==> config.mk <==
export PLATFORM = asap7
export DESIGN_NAME = flash_read_sched
export DESIGN_NICKNAME = d
export VERILOG_FILES = /design/src/rtl/flash_read_sched_pkg.sv /design/src/rtl/flash_read_sched_cyc_timer.sv /design/src/rtl/flash_read_sched.sv
export SDC_FILE = /design/constraint.sdc
export NUM_CORES = 1
export LEC_CHECK = 0
export BUFFER_PORTS_ARGS = -buffer_cell BUFx2_ASAP7_75t_R
export CORE_AREA = 2 2 14.9 15.1
export CORNER = TC
export CTS_CLUSTER_SIZE = 40
export DETAILED_ROUTE_END_ITERATION = 8
export DIE_AREA = 0 0 16.9 17.1
export GPL_TIMING_DRIVEN = 0
export PLACE_DENSITY = 0.62
export SYNTH_ARGS = -nofsm -noshare
export SYNTH_HDL_FRONTEND = slang
export SYNTH_SLANG_ARGS = --single-unit
==> constraint.sdc <==
# times in ps, capacitances in fF
create_clock -name sys_clk -period 360 [get_ports sys_clk]
set_input_delay 18 -clock sys_clk [delete_from_list [all_inputs] [get_ports sys_clk]]
set_output_delay 18 -clock sys_clk [all_outputs]
set_load 1 [all_outputs]
==> src/rtl/flash_read_sched_pkg.sv <==
// Shared definitions for the SPI flash read sequencer:
// opcodes, FSM state encoding and the delay-timer width.
package flash_pkg;

    // SPI flash opcodes
    localparam logic [7:0] CMD_READ = 8'h03;
    localparam logic [7:0] CMD_RDSR = 8'h05;
    localparam logic [7:0] CMD_WREN = 8'h06;

    // Width of the cs_n setup/hold delay counter
    localparam int unsigned TMR_W = 8;

    // Sequencer state encoding
    localparam logic [3:0] ENC_IDLE    = 4'd0;
    localparam logic [3:0] ENC_SETUP   = 4'd1;
    localparam logic [3:0] ENC_CMD     = 4'd2;
    localparam logic [3:0] ENC_A2      = 4'd3;
    localparam logic [3:0] ENC_A1      = 4'd4;
    localparam logic [3:0] ENC_A0      = 4'd5;
    localparam logic [3:0] ENC_DATA    = 4'd6;
    localparam logic [3:0] ENC_WAIT_TX = 4'd7;
    localparam logic [3:0] ENC_HOLD    = 4'd8;

    typedef enum logic [3:0] {
        ST_IDLE    = ENC_IDLE,
        ST_SETUP   = ENC_SETUP,
        ST_CMD     = ENC_CMD,
        ST_A2      = ENC_A2,
        ST_A1      = ENC_A1,
        ST_A0      = ENC_A0,
        ST_DATA    = ENC_DATA,
        ST_WAIT_TX = ENC_WAIT_TX,
        ST_HOLD    = ENC_HOLD
    } state_e;

    // True in the opcode/address byte phases
    function automatic logic is_hdr(state_e s);
        return (s == ST_CMD) || (s == ST_A2) ||
               (s == ST_A1)  || (s == ST_A0);
    endfunction

endpackage

==> src/rtl/flash_read_sched_cyc_timer.sv <==
// cyc_timer: loadable down-counter used for the cs_n setup and hold delays.
// Ports: clk_i/rst_i clock and async reset, load_i/val_i load a cycle count,
// expire_o is high during the last counted cycle.
module cyc_timer
    import flash_pkg::*;
#(
    parameter int unsigned W = TMR_W
) (
    input  logic         clk_i,
    input  logic         rst_i,
    input  logic         load_i,
    input  logic [W-1:0] val_i,
    output logic         expire_o
);

    logic [W-1:0] count_q;
    logic [W-1:0] count_d;

    always_comb begin
        count_d = count_q;
        if (load_i) begin
            count_d = val_i;
        end else if (count_q != '0) begin
            count_d = count_q - W'(1);
        end
    end

    always_ff @(posedge clk_i or posedge rst_i) begin
        if (rst_i) begin
            count_q <= '0;
        end else begin
            count_q <= count_d;
        end
    end

    // Loaded with N on the entry edge, so the count reads N..1 over
    // exactly N cycles; the cycle showing 1 is the last one.
    assign expire_o = (count_q == W'(1));

endmodule

==> src/rtl/flash_read_sched.sv <==
// flash_read_sched: sequences cs_n, READ opcode, 24-bit address and rd_len
// data bytes through a byte-level SPI engine, forwarding each byte to uart_tx.
// Ports: start/start_addr/rd_len/abort control, busy/done/aborted status,
// cs_n/spi_req/spi_wdata/spi_done/spi_rdata to the SPI engine,
// tx_busy/tx_flag/tx_data to uart_tx. All outputs are registered.
module flash_read_sched #(
    parameter logic [7:0]  CMD_READ     = 8'h03,
    parameter int unsigned CS_SETUP_CYC = 4,
    parameter int unsigned CS_HOLD_CYC  = 4,
    parameter int unsigned LEN_W        = 16
) (
    input  logic             sys_clk,
    input  logic             sys_rst,
    input  logic             start,
    input  logic [23:0]      start_addr,
    input  logic [LEN_W-1:0] rd_len,
    input  logic             abort,
    output logic             busy,
    output logic             done,
    output logic             aborted,
    output logic             cs_n,
    output logic             spi_req,
    output logic [7:0]       spi_wdata,
    input  logic             spi_done,
    input  logic [7:0]       spi_rdata,
    input  logic             tx_busy,
    output logic             tx_flag,
    output logic [7:0]       tx_data
);

    import flash_pkg::*;

    state_e           state_q;
    logic [23:0]      addr_q;
    logic [LEN_W-1:0] rem_q;
    logic [7:0]       rx_q;
    logic             out_q;
    logic             req_pend_q;
    logic             abort_q;

    logic             busy_q;
    logic             done_q;
    logic             aborted_q;
    logic             cs_n_q;
    logic             spi_req_q;
    logic [7:0]       spi_wdata_q;
    logic             tx_flag_q;
    logic [7:0]       tx_data_q;

    logic             accept;
    logic             abt;
    logic             go_setup;
    logic             go_hold;
    logic             tmr_load;
    logic [TMR_W-1:0] tmr_val;
    logic             tmr_exp;

    always_comb begin
        // Only a byte we actually requested can complete
        accept   = spi_done && out_q;
        abt      = abort_q || abort;
        go_setup = (state_q == ST_IDLE) && start &&
                   (rd_len != '0);
        go_hold  = (is_hdr(state_q) && accept && abt) ||
                   ((state_q == ST_WAIT_TX) && !tx_busy &&
                    ((rem_q == LEN_W'(1)) || abt));
        tmr_load = go_setup || go_hold;
        tmr_val  = go_setup ? TMR_W'(CS_SETUP_CYC)
                            : TMR_W'(CS_HOLD_CYC);
    end

    cyc_timer #(
        .W (TMR_W)
    ) u_timer (
        .clk_i    (sys_clk),
        .rst_i    (sys_rst),
        .load_i   (tmr_load),
        .val_i    (tmr_val),
        .expire_o (tmr_exp)
    );

    always_ff @(posedge sys_clk or posedge sys_rst) begin
        if (sys_rst) begin
            state_q     <= ST_IDLE;
            addr_q      <= '0;
            rem_q       <= '0;
            rx_q        <= '0;
            out_q       <= 1'b0;
            req_pend_q  <= 1'b0;
            abort_q     <= 1'b0;
            busy_q      <= 1'b0;
            done_q      <= 1'b0;
            aborted_q   <= 1'b0;
            cs_n_q      <= 1'b1;
            spi_req_q   <= 1'b0;
            spi_wdata_q <= '0;
            tx_flag_q   <= 1'b0;
            tx_data_q   <= '0;
        end else begin
            spi_req_q <= 1'b0;
            tx_flag_q <= 1'b0;
            done_q    <= 1'b0;

            if (accept) begin
                out_q <= 1'b0;
            end else if (spi_req_q) begin
                out_q <= 1'b1;
            end

            if ((state_q != ST_IDLE) && abort) begin
                abort_q <= 1'b1;
            end

            unique case (state_q)
                ST_IDLE: begin
                    if (start) begin
                        aborted_q <= 1'b0;
                        if (go_setup) begin
                            addr_q  <= start_addr;
                            rem_q   <= rd_len;
                            cs_n_q  <= 1'b0;
                            busy_q  <= 1'b1;
                            state_q <= ST_SETUP;
                        end else begin
                            // Zero-length read: finish without
                            // touching the bus
                            done_q <= 1'b1;
                        end
                    end
                end

                ST_SETUP: begin
                    if (tmr_exp) begin
                        spi_req_q   <= 1'b1;
                        spi_wdata_q <= CMD_READ;
                        state_q     <= ST_CMD;
                    end
                end

                ST_CMD: begin
                    if (go_hold) begin
                        cs_n_q  <= 1'b1;
                        state_q <= ST_HOLD;
                    end else if (accept) begin
                        spi_req_q   <= 1'b1;
                        spi_wdata_q <= addr_q[23:16];
                        state_q     <= ST_A2;
                    end
                end

                ST_A2: begin
                    if (go_hold) begin
                        cs_n_q  <= 1'b1;
                        state_q <= ST_HOLD;
                    end else if (accept) begin
                        spi_req_q   <= 1'b1;
                        spi_wdata_q <= addr_q[15:8];
                        state_q     <= ST_A1;
                    end
                end

                ST_A1: begin
                    if (go_hold) begin
                        cs_n_q  <= 1'b1;
                        state_q <= ST_HOLD;
                    end else if (accept) begin
                        spi_req_q   <= 1'b1;
                        spi_wdata_q <= addr_q[7:0];
                        state_q     <= ST_A0;
                    end
                end

                ST_A0: begin
                    if (go_hold) begin
                        cs_n_q  <= 1'b1;
                        state_q <= ST_HOLD;
                    end else if (accept) begin
                        spi_req_q   <= 1'b1;
                        spi_wdata_q <= 8'h00;
                        state_q     <= ST_DATA;
                    end
                end

                ST_DATA: begin
                    // Re-entry from WAIT_TX defers the request one
                    // cycle so it lands just after tx_flag
                    if (req_pend_q) begin
                        req_pend_q  <= 1'b0;
                        spi_req_q   <= 1'b1;
                        spi_wdata_q <= 8'h00;
                    end else if (accept) begin
                        rx_q    <= spi_rdata;
                        state_q <= ST_WAIT_TX;
                    end
                end

                ST_WAIT_TX: begin
                    // cs_n stays low while stalled; SCK is idle
                    // so the flash continues the stream later
                    if (!tx_busy) begin
                        tx_flag_q <= 1'b1;
                        tx_data_q <= rx_q;
                        rem_q     <= rem_q - LEN_W'(1);
                        if (go_hold) begin
                            cs_n_q  <= 1'b1;
                            state_q <= ST_HOLD;
                        end else begin
                            req_pend_q <= 1'b1;
                            state_q    <= ST_DATA;
                        end
                    end
                end

                ST_HOLD: begin
                    if (tmr_exp) begin
                        done_q    <= 1'b1;
                        busy_q    <= 1'b0;
                        aborted_q <= abt;
                        abort_q   <= 1'b0;
                        state_q   <= ST_IDLE;
                    end
                end

                default: begin
                    state_q <= ST_IDLE;
                end
            endcase
        end
    end

    assign busy      = busy_q;
    assign done      = done_q;
    assign aborted   = aborted_q;
    assign cs_n      = cs_n_q;
    assign spi_req   = spi_req_q;
    assign spi_wdata = spi_wdata_q;
    assign tx_flag   = tx_flag_q;
    assign tx_data   = tx_data_q;

endmodule
Word level (Yosys, flattened, before mapping)

Cells that the tools add are included.

Output and inout bits: 22
Register bits after elaboration: 85
Input port bits: 54
Logic and storage cells: 153

Bitwise operators: 2
Mux-type cells: 64
Reduce and logical (&&, ||, !) cells: 38
$add $sub $neg: 2
Equality and inequality tests: 31

Operators with widths:

| kind                                                  | number |
|---|---|
| two-way mux 8 bit                                     | 12 |
| two-way mux 4 bit                                     | 16 |
| two-way mux 16 bit                                    | 3 |
| case mux 8 bit (6 select lines)                       | 1 |
| case mux 4 bit (9 select lines)                       | 1 |
| != test 2 bit (second input constant)                 | 17 |
| case mux 16 bit (2 select lines)                      | 1 |
| two-way mux 1 bit                                     | 24 |
| AND reduction 11 bit                                  | 2 |
| equality test 16 x 1 -> 1 bit (second input constant) | 1 |
| equality test 4 x 3 -> 1 bit (second input constant)  | 4 |
| nonzero test 16 bit                                   | 1 |
| subtractor 16 x 1 -> 16 bit (second input constant)   | 1 |
| != test 3 bit (second input constant)                 | 4 |
| AND reduction 3 bit                                   | 4 |
| AND reduction 4 bit                                   | 3 |
| nonzero test 2 bit                                    | 5 |
| equality test 4 x 2 -> 1 bit (second input constant)  | 2 |
| equality test 8 x 1 -> 1 bit (second input constant)  | 1 |
| logical AND 1 bit                                     | 8 |
| case mux 1 bit (2 select lines)                       | 4 |
| nonzero test 8 bit                                    | 1 |
| subtractor 8 x 1 -> 8 bit (second input constant)     | 1 |
| logical OR 1 bit                                      | 7 |
| other kinds (11)                                      | 13 |

Longest topological paths before layout

Depth after elaboration: 10
Depth in mapped cells: 9
Depth with buffers taken out: 6

By module

A second synthesis with hierarchy kept.

Cells, all modules: 463
Area total of the unflattened synthesis: 67.957 sq um

By module, submodules not included:

| module           | instances | sequential area each (sq um) | area an instance (sq um) | cells an instance |
|---|---|---|---|---|
| flash_read_sched | 1         | 29.189                       | 60.463                   | 414 |
| cyc_timer        | 1         | 3.033                        | 7.494                    | 49 |

Worst setup path after synthesis

Ideal clock, no wire load.

Path type: reg-to-reg
Start: reg state_q[2]
End: reg spi_wdata_q[0] (netlist: spi_wdata[0])
Buffers on the path: 2
Cell stages (with the launch flop): 9
Period minus slack after synthesis: 301.3 ps
Arrival: 282.6 ps
Library setup time: 18.8 ps
Slack: 58.7 ps
Data required time: 341.2 ps
Path through: DFFASRHQNx1 BUFx6f NOR2x2 AND4x1 BUFx6f AND5x2 OA31x2 OR4x1 OA21x2

Cells in the longest elaborated chain, start to end: 9
Elaborated cells between the ends (all ways): 28
Those cells by class: eq/ne (17); mux (1); reduce/logical (10)

Ends and longest elaborated chain:

| element                               | line                                                | RTL |
|---|---|---|
| from (decl)                           | flash_read_sched.sv:33                              | `state_e state_q;` |
| from (signal assigned)                | flash_read_sched.sv:84                              | `state_q <= ST_IDLE;` |
| from (signal assigned)                | flash_read_sched.sv:123                             | `state_q <= ST_SETUP;` |
| from (signal assigned)                | flash_read_sched.sv:136                             | `state_q <= ST_CMD;` |
| equality test 4 x 2 -> 1 bit          | flash_read_sched_pkg.sv:38, flash_read_sched.sv:114 |  |
| logical OR 1 bit (2 in a row)         | flash_read_sched_pkg.sv:38                          | `return (s == ST_CMD) \|\| (s == ST_A2) \|\|` |
| logical OR 1 bit                      | flash_read_sched_pkg.sv:39                          | `(s == ST_A1) \|\| (s == ST_A0);` |
| logical AND 1 bit (2 in a row)        | flash_read_sched.sv:64                              | `go_hold = (is_hdr(state_q) && accept && abt) \|\|` |
| logical OR 1 bit                      | flash_read_sched.sv:64                              |  |
| != test 2 bit (no source line)        | --                                                  |  |
| AND reduction 11 bit (no source line) | --                                                  |  |
| to (signal assigned)                  | flash_read_sched.sv:146                             | `spi_wdata_q <= addr_q[23:16];` |
| to (signal assigned)                  | flash_read_sched.sv:157                             | `spi_wdata_q <= addr_q[15:8];` |
| to (signal assigned)                  | flash_read_sched.sv:168                             | `spi_wdata_q <= addr_q[7:0];` |
| to (decl)                             | flash_read_sched.sv:46                              | `logic [7:0] spi_wdata_q;` |

Several ways; a longest one is shown, not always the timed one.
A chain may end at the register's enable or synchronous reset.

Final worst setup path

Ends and elaborated chain as after synthesis.

==> flow_summary_export.csv <==
group,metric,value,unit
run_status,status,"complete, no violations",
final_layout,final_cells,801,
clocking,cts_root_buf,"BUFx4",
logic_synthesis,yosys.area_share.simple,18.3,%
global_route,grt_max_degree,39,
drt,dr.pass1.iters,2,
timing,hold_viol,0,
drt,wl_per_cell,1.88,um
drt,vias,5101,
floorplan,initial_utilization,40.0,%
final_layout,antenna_cells,0,
global_route,overflow,0,
drt,wl_m2,587,um
placed_design,gp_congestion,0.559,
hold_path,hold_path.class,"input pin to register",
placed_design,dp.cells,682,
timing,setup_viol,0,
clocking,cts_tree,"done",
placed_design,place_ws,38.9,ps
floorplan,die_h,17.1,um
clocking,cts_made_buffers,9,
logic_synthesis,yosys.area.top_type,"DFFASRHQNx1",
logic_synthesis,yosys.area.top_type_share,49.6,%
critical_path,worst_ep_arrival_time,375,ps
logic_synthesis,ys_seq_elements,85,
timing,finalCritPeriodShare,90.7,%
timing,fin_crit,326,ps
drt,drc_errors,0,
logic_synthesis,syn_area_per_cell,0.152,sq um
timing,worst_slew_pin_slew,82.4,ps
drt,vias_per_cell,6.37,
logic_synthesis,synth_seq_area_share,49.6,%
drt,wirelength,1500,um
pwr,leakage,61.8,nW
global_route,grt_pass1_vias,4756,
timing,setup_ws,33.6,ps
timing,finalMaxSlewViolations,0,
global_route,track_usage,6.28,%
critical_path,crit_path_max_fanout,10,
drt,highest_layer,"M5",
final_layout,layout_commonest_cell,"BUFx2",
timing,clock_skew,5.38,ps
timing,slew_headroom,74.3,%
job,max_cap_violations,0,
drt,wl_m3,736,um
drt,ant_nets,0,
clocking,cts_sinks,85,
logic_synthesis,synth_area,65.0,sq um
final_layout,fin_util,53.7,%
clocking,clkTransAtPathRegs,27,ps
final_layout,area_growth,34.2,%
logic_synthesis,synth_comb_area_leader,"compound AO/OA/AOI/OAI gates",
placed_design,portBuffers,75,
global_route,grt_pass1_wl,2400,um
logic_synthesis,yosys-top-cells-area,"DFFASRHQNx1 50%, OA21x2 8.8%, NAND2x1 6.7%",
critical_path,critPathCaptureType,"register",
logic_synthesis,async_flop_share,100,%
pwr,ir_drop,3.34,mV
final_layout,mostFrequentLayoutCells,"192 x BUFx2, 85 x DFFASRHQNx1, 85 x TIEHIx1",
floorplan,ioPinCount,76,
pwr,power,0.00145,W
floorplan,core-area,162,sq um
timing,fmax,3060,MHz
logic_synthesis,synthAdderAreaFrac,0,%
logic_synthesis,synthCells,427,
clocking,clock_latency,67,ps
clocking,clockBufferDepth,2,
floorplan,core.rowCount,47,
floorplan,die-area,289,sq um
logic_synthesis,synthFlopType,"DFFASRHQNx1",
critical_path,critPathKind,"register to register",
logic_synthesis,synth-xor-area-share,0.987,%
final_layout,layout-drive-gt1-share,46.4,%
logic_synthesis,synth_warnings,1,
drt,routed-wl-m4,122,um
placed_design,hpwl,1070,um
pwr,powerDensity,16600,nW/um^2
timing,rsz0062_at_grt,"false",
critical_path,crit_required,409,ps
floorplan,die_w,16.9,um
logic_synthesis,ys_types,41,
final_layout,final_nets,756,
logic_synthesis,synth-compound-area-share,24.6,%
critical_path,startpoint_type,"register",
timing,fin_setup_tns,0,ps
clocking,htree_num_levels,3,
drt,drtIter0Drc,141,
-- power by group --
group	internal (W)	switching, W
sequential	0.000456	0.0000992
combinational	0.000373	0.000330
clock	0.0000873	0.000104
-- cell families (layout without fill, tap and decap cells) --
family | count (synthesis) | in the layout
AO/OA/AOI/OAI | 140 | 140
XOR/XNOR | 4 | 4
buffers and inverters | 70 | 266
flip-flops | 85 | 85
other | 1 | 85
AND/OR/NAND/NOR | 127 | 127
-- through the flow --
stage | instance area (sq um) | hold slack (ps)
6_report | 87.2 | 2.42
5_1_grt | 87.2 | 0.172
4_1_cts | 86.3 | 0.602
3_5_place_dp | 77.6 | 31.7
3_3_place_gp | 76.9 | 45.2
2_1_floorplan | 68.7 | 23.2
-- critical path, cell delays in order, from the launching register on --
cell,delay [ps]
DFFASRHQNx1,65
BUFx6f,27
NOR2x2,13
AND4x1,34
BUFx6f,24
AND5x2,45
OA31x2,52
OR4x1,25
OA21x2,21
-- metal layers --
metal	vias up	GRT usage, %
M7	-	0
M2	2854	14.5
M5	0	2.11
M3	244	12.1
M6	0	0
M4	55	1.97
M1	1948	-
-- state kept, by name, summed over array words and instances (netlist names), 4 cells and up --
name,cells
spi_wdata,8
rx_q,8
tx_data,8
addr_q,24
state_q,4
u_timer.count_q,8
rem_q,16
-- final timing paths --
| path | slack, ps | start | to | cells after the start |
|---|---|---|---|---|
| setup / recovery | 34 | state_q[2] | spi_wdata[0] | 8 |
| setup reg to reg | 34 | state_q[2] | spi_wdata[0] | 8 |
| hold reg to reg | 55 | spi_req | out_q | 1 |
| max in group asynchronous | 299 | sys_rst | cs_n | 5 |
| hold / removal | 2 | tx_busy | req_pend_q | 4 |
| min in group asynchronous | 5 | sys_rst | u_timer.count_q[3] | 5 |
-- cell usage after synthesis (2+ instances only) --
cell         number
AND2x2           18
AND3x1           19
AND4x1            9
AND5x1            3
AO21x1           21
AO21x2            5
AO22x1            5
AO22x2            4
AOI21x1          20
AOI22x1           2
BUFx2            14
BUFx3             3
BUFx6f            5
DFFASRHQNx1      85
INVx1            46
NAND2x1          50
NOR2x1            7
NOR2x2            2
OA211x2           4
OA21x2           56
OA222x2           6
OAI21x1           4
OAI22x1           6
OR3x1             2
OR4x1            13
XNOR2x2           3
-- final cells by class --
| type | count | area, sq um |
|---|---|---|
| inverter | 48 | 2.22 |
| timing repair buffer | 180 | 13.6 |
| tap | 94 | 2.74 |
| multi-input combinational | 271 | 28.5 |
| fill | 845 | 75.2 |
| clock inverter | 4 | 0.642 |
| tie | 85 | 3.72 |
| buffer | 22 | 2.01 |
| clock buffer | 12 | 1.53 |
| sequential | 85 | 32.2 |
-- what timing repair did --
| action | 4_1_cts | 5_1_grt |
|---|---|---|
| hold buffers | 90 | 13 |
| endpoints found under the hold margin | 136 | 13 |
| setup buffers | 0 | 0 |
| gates resized for setup | 0 | 0 |
(Power assumes the default switching activity.)
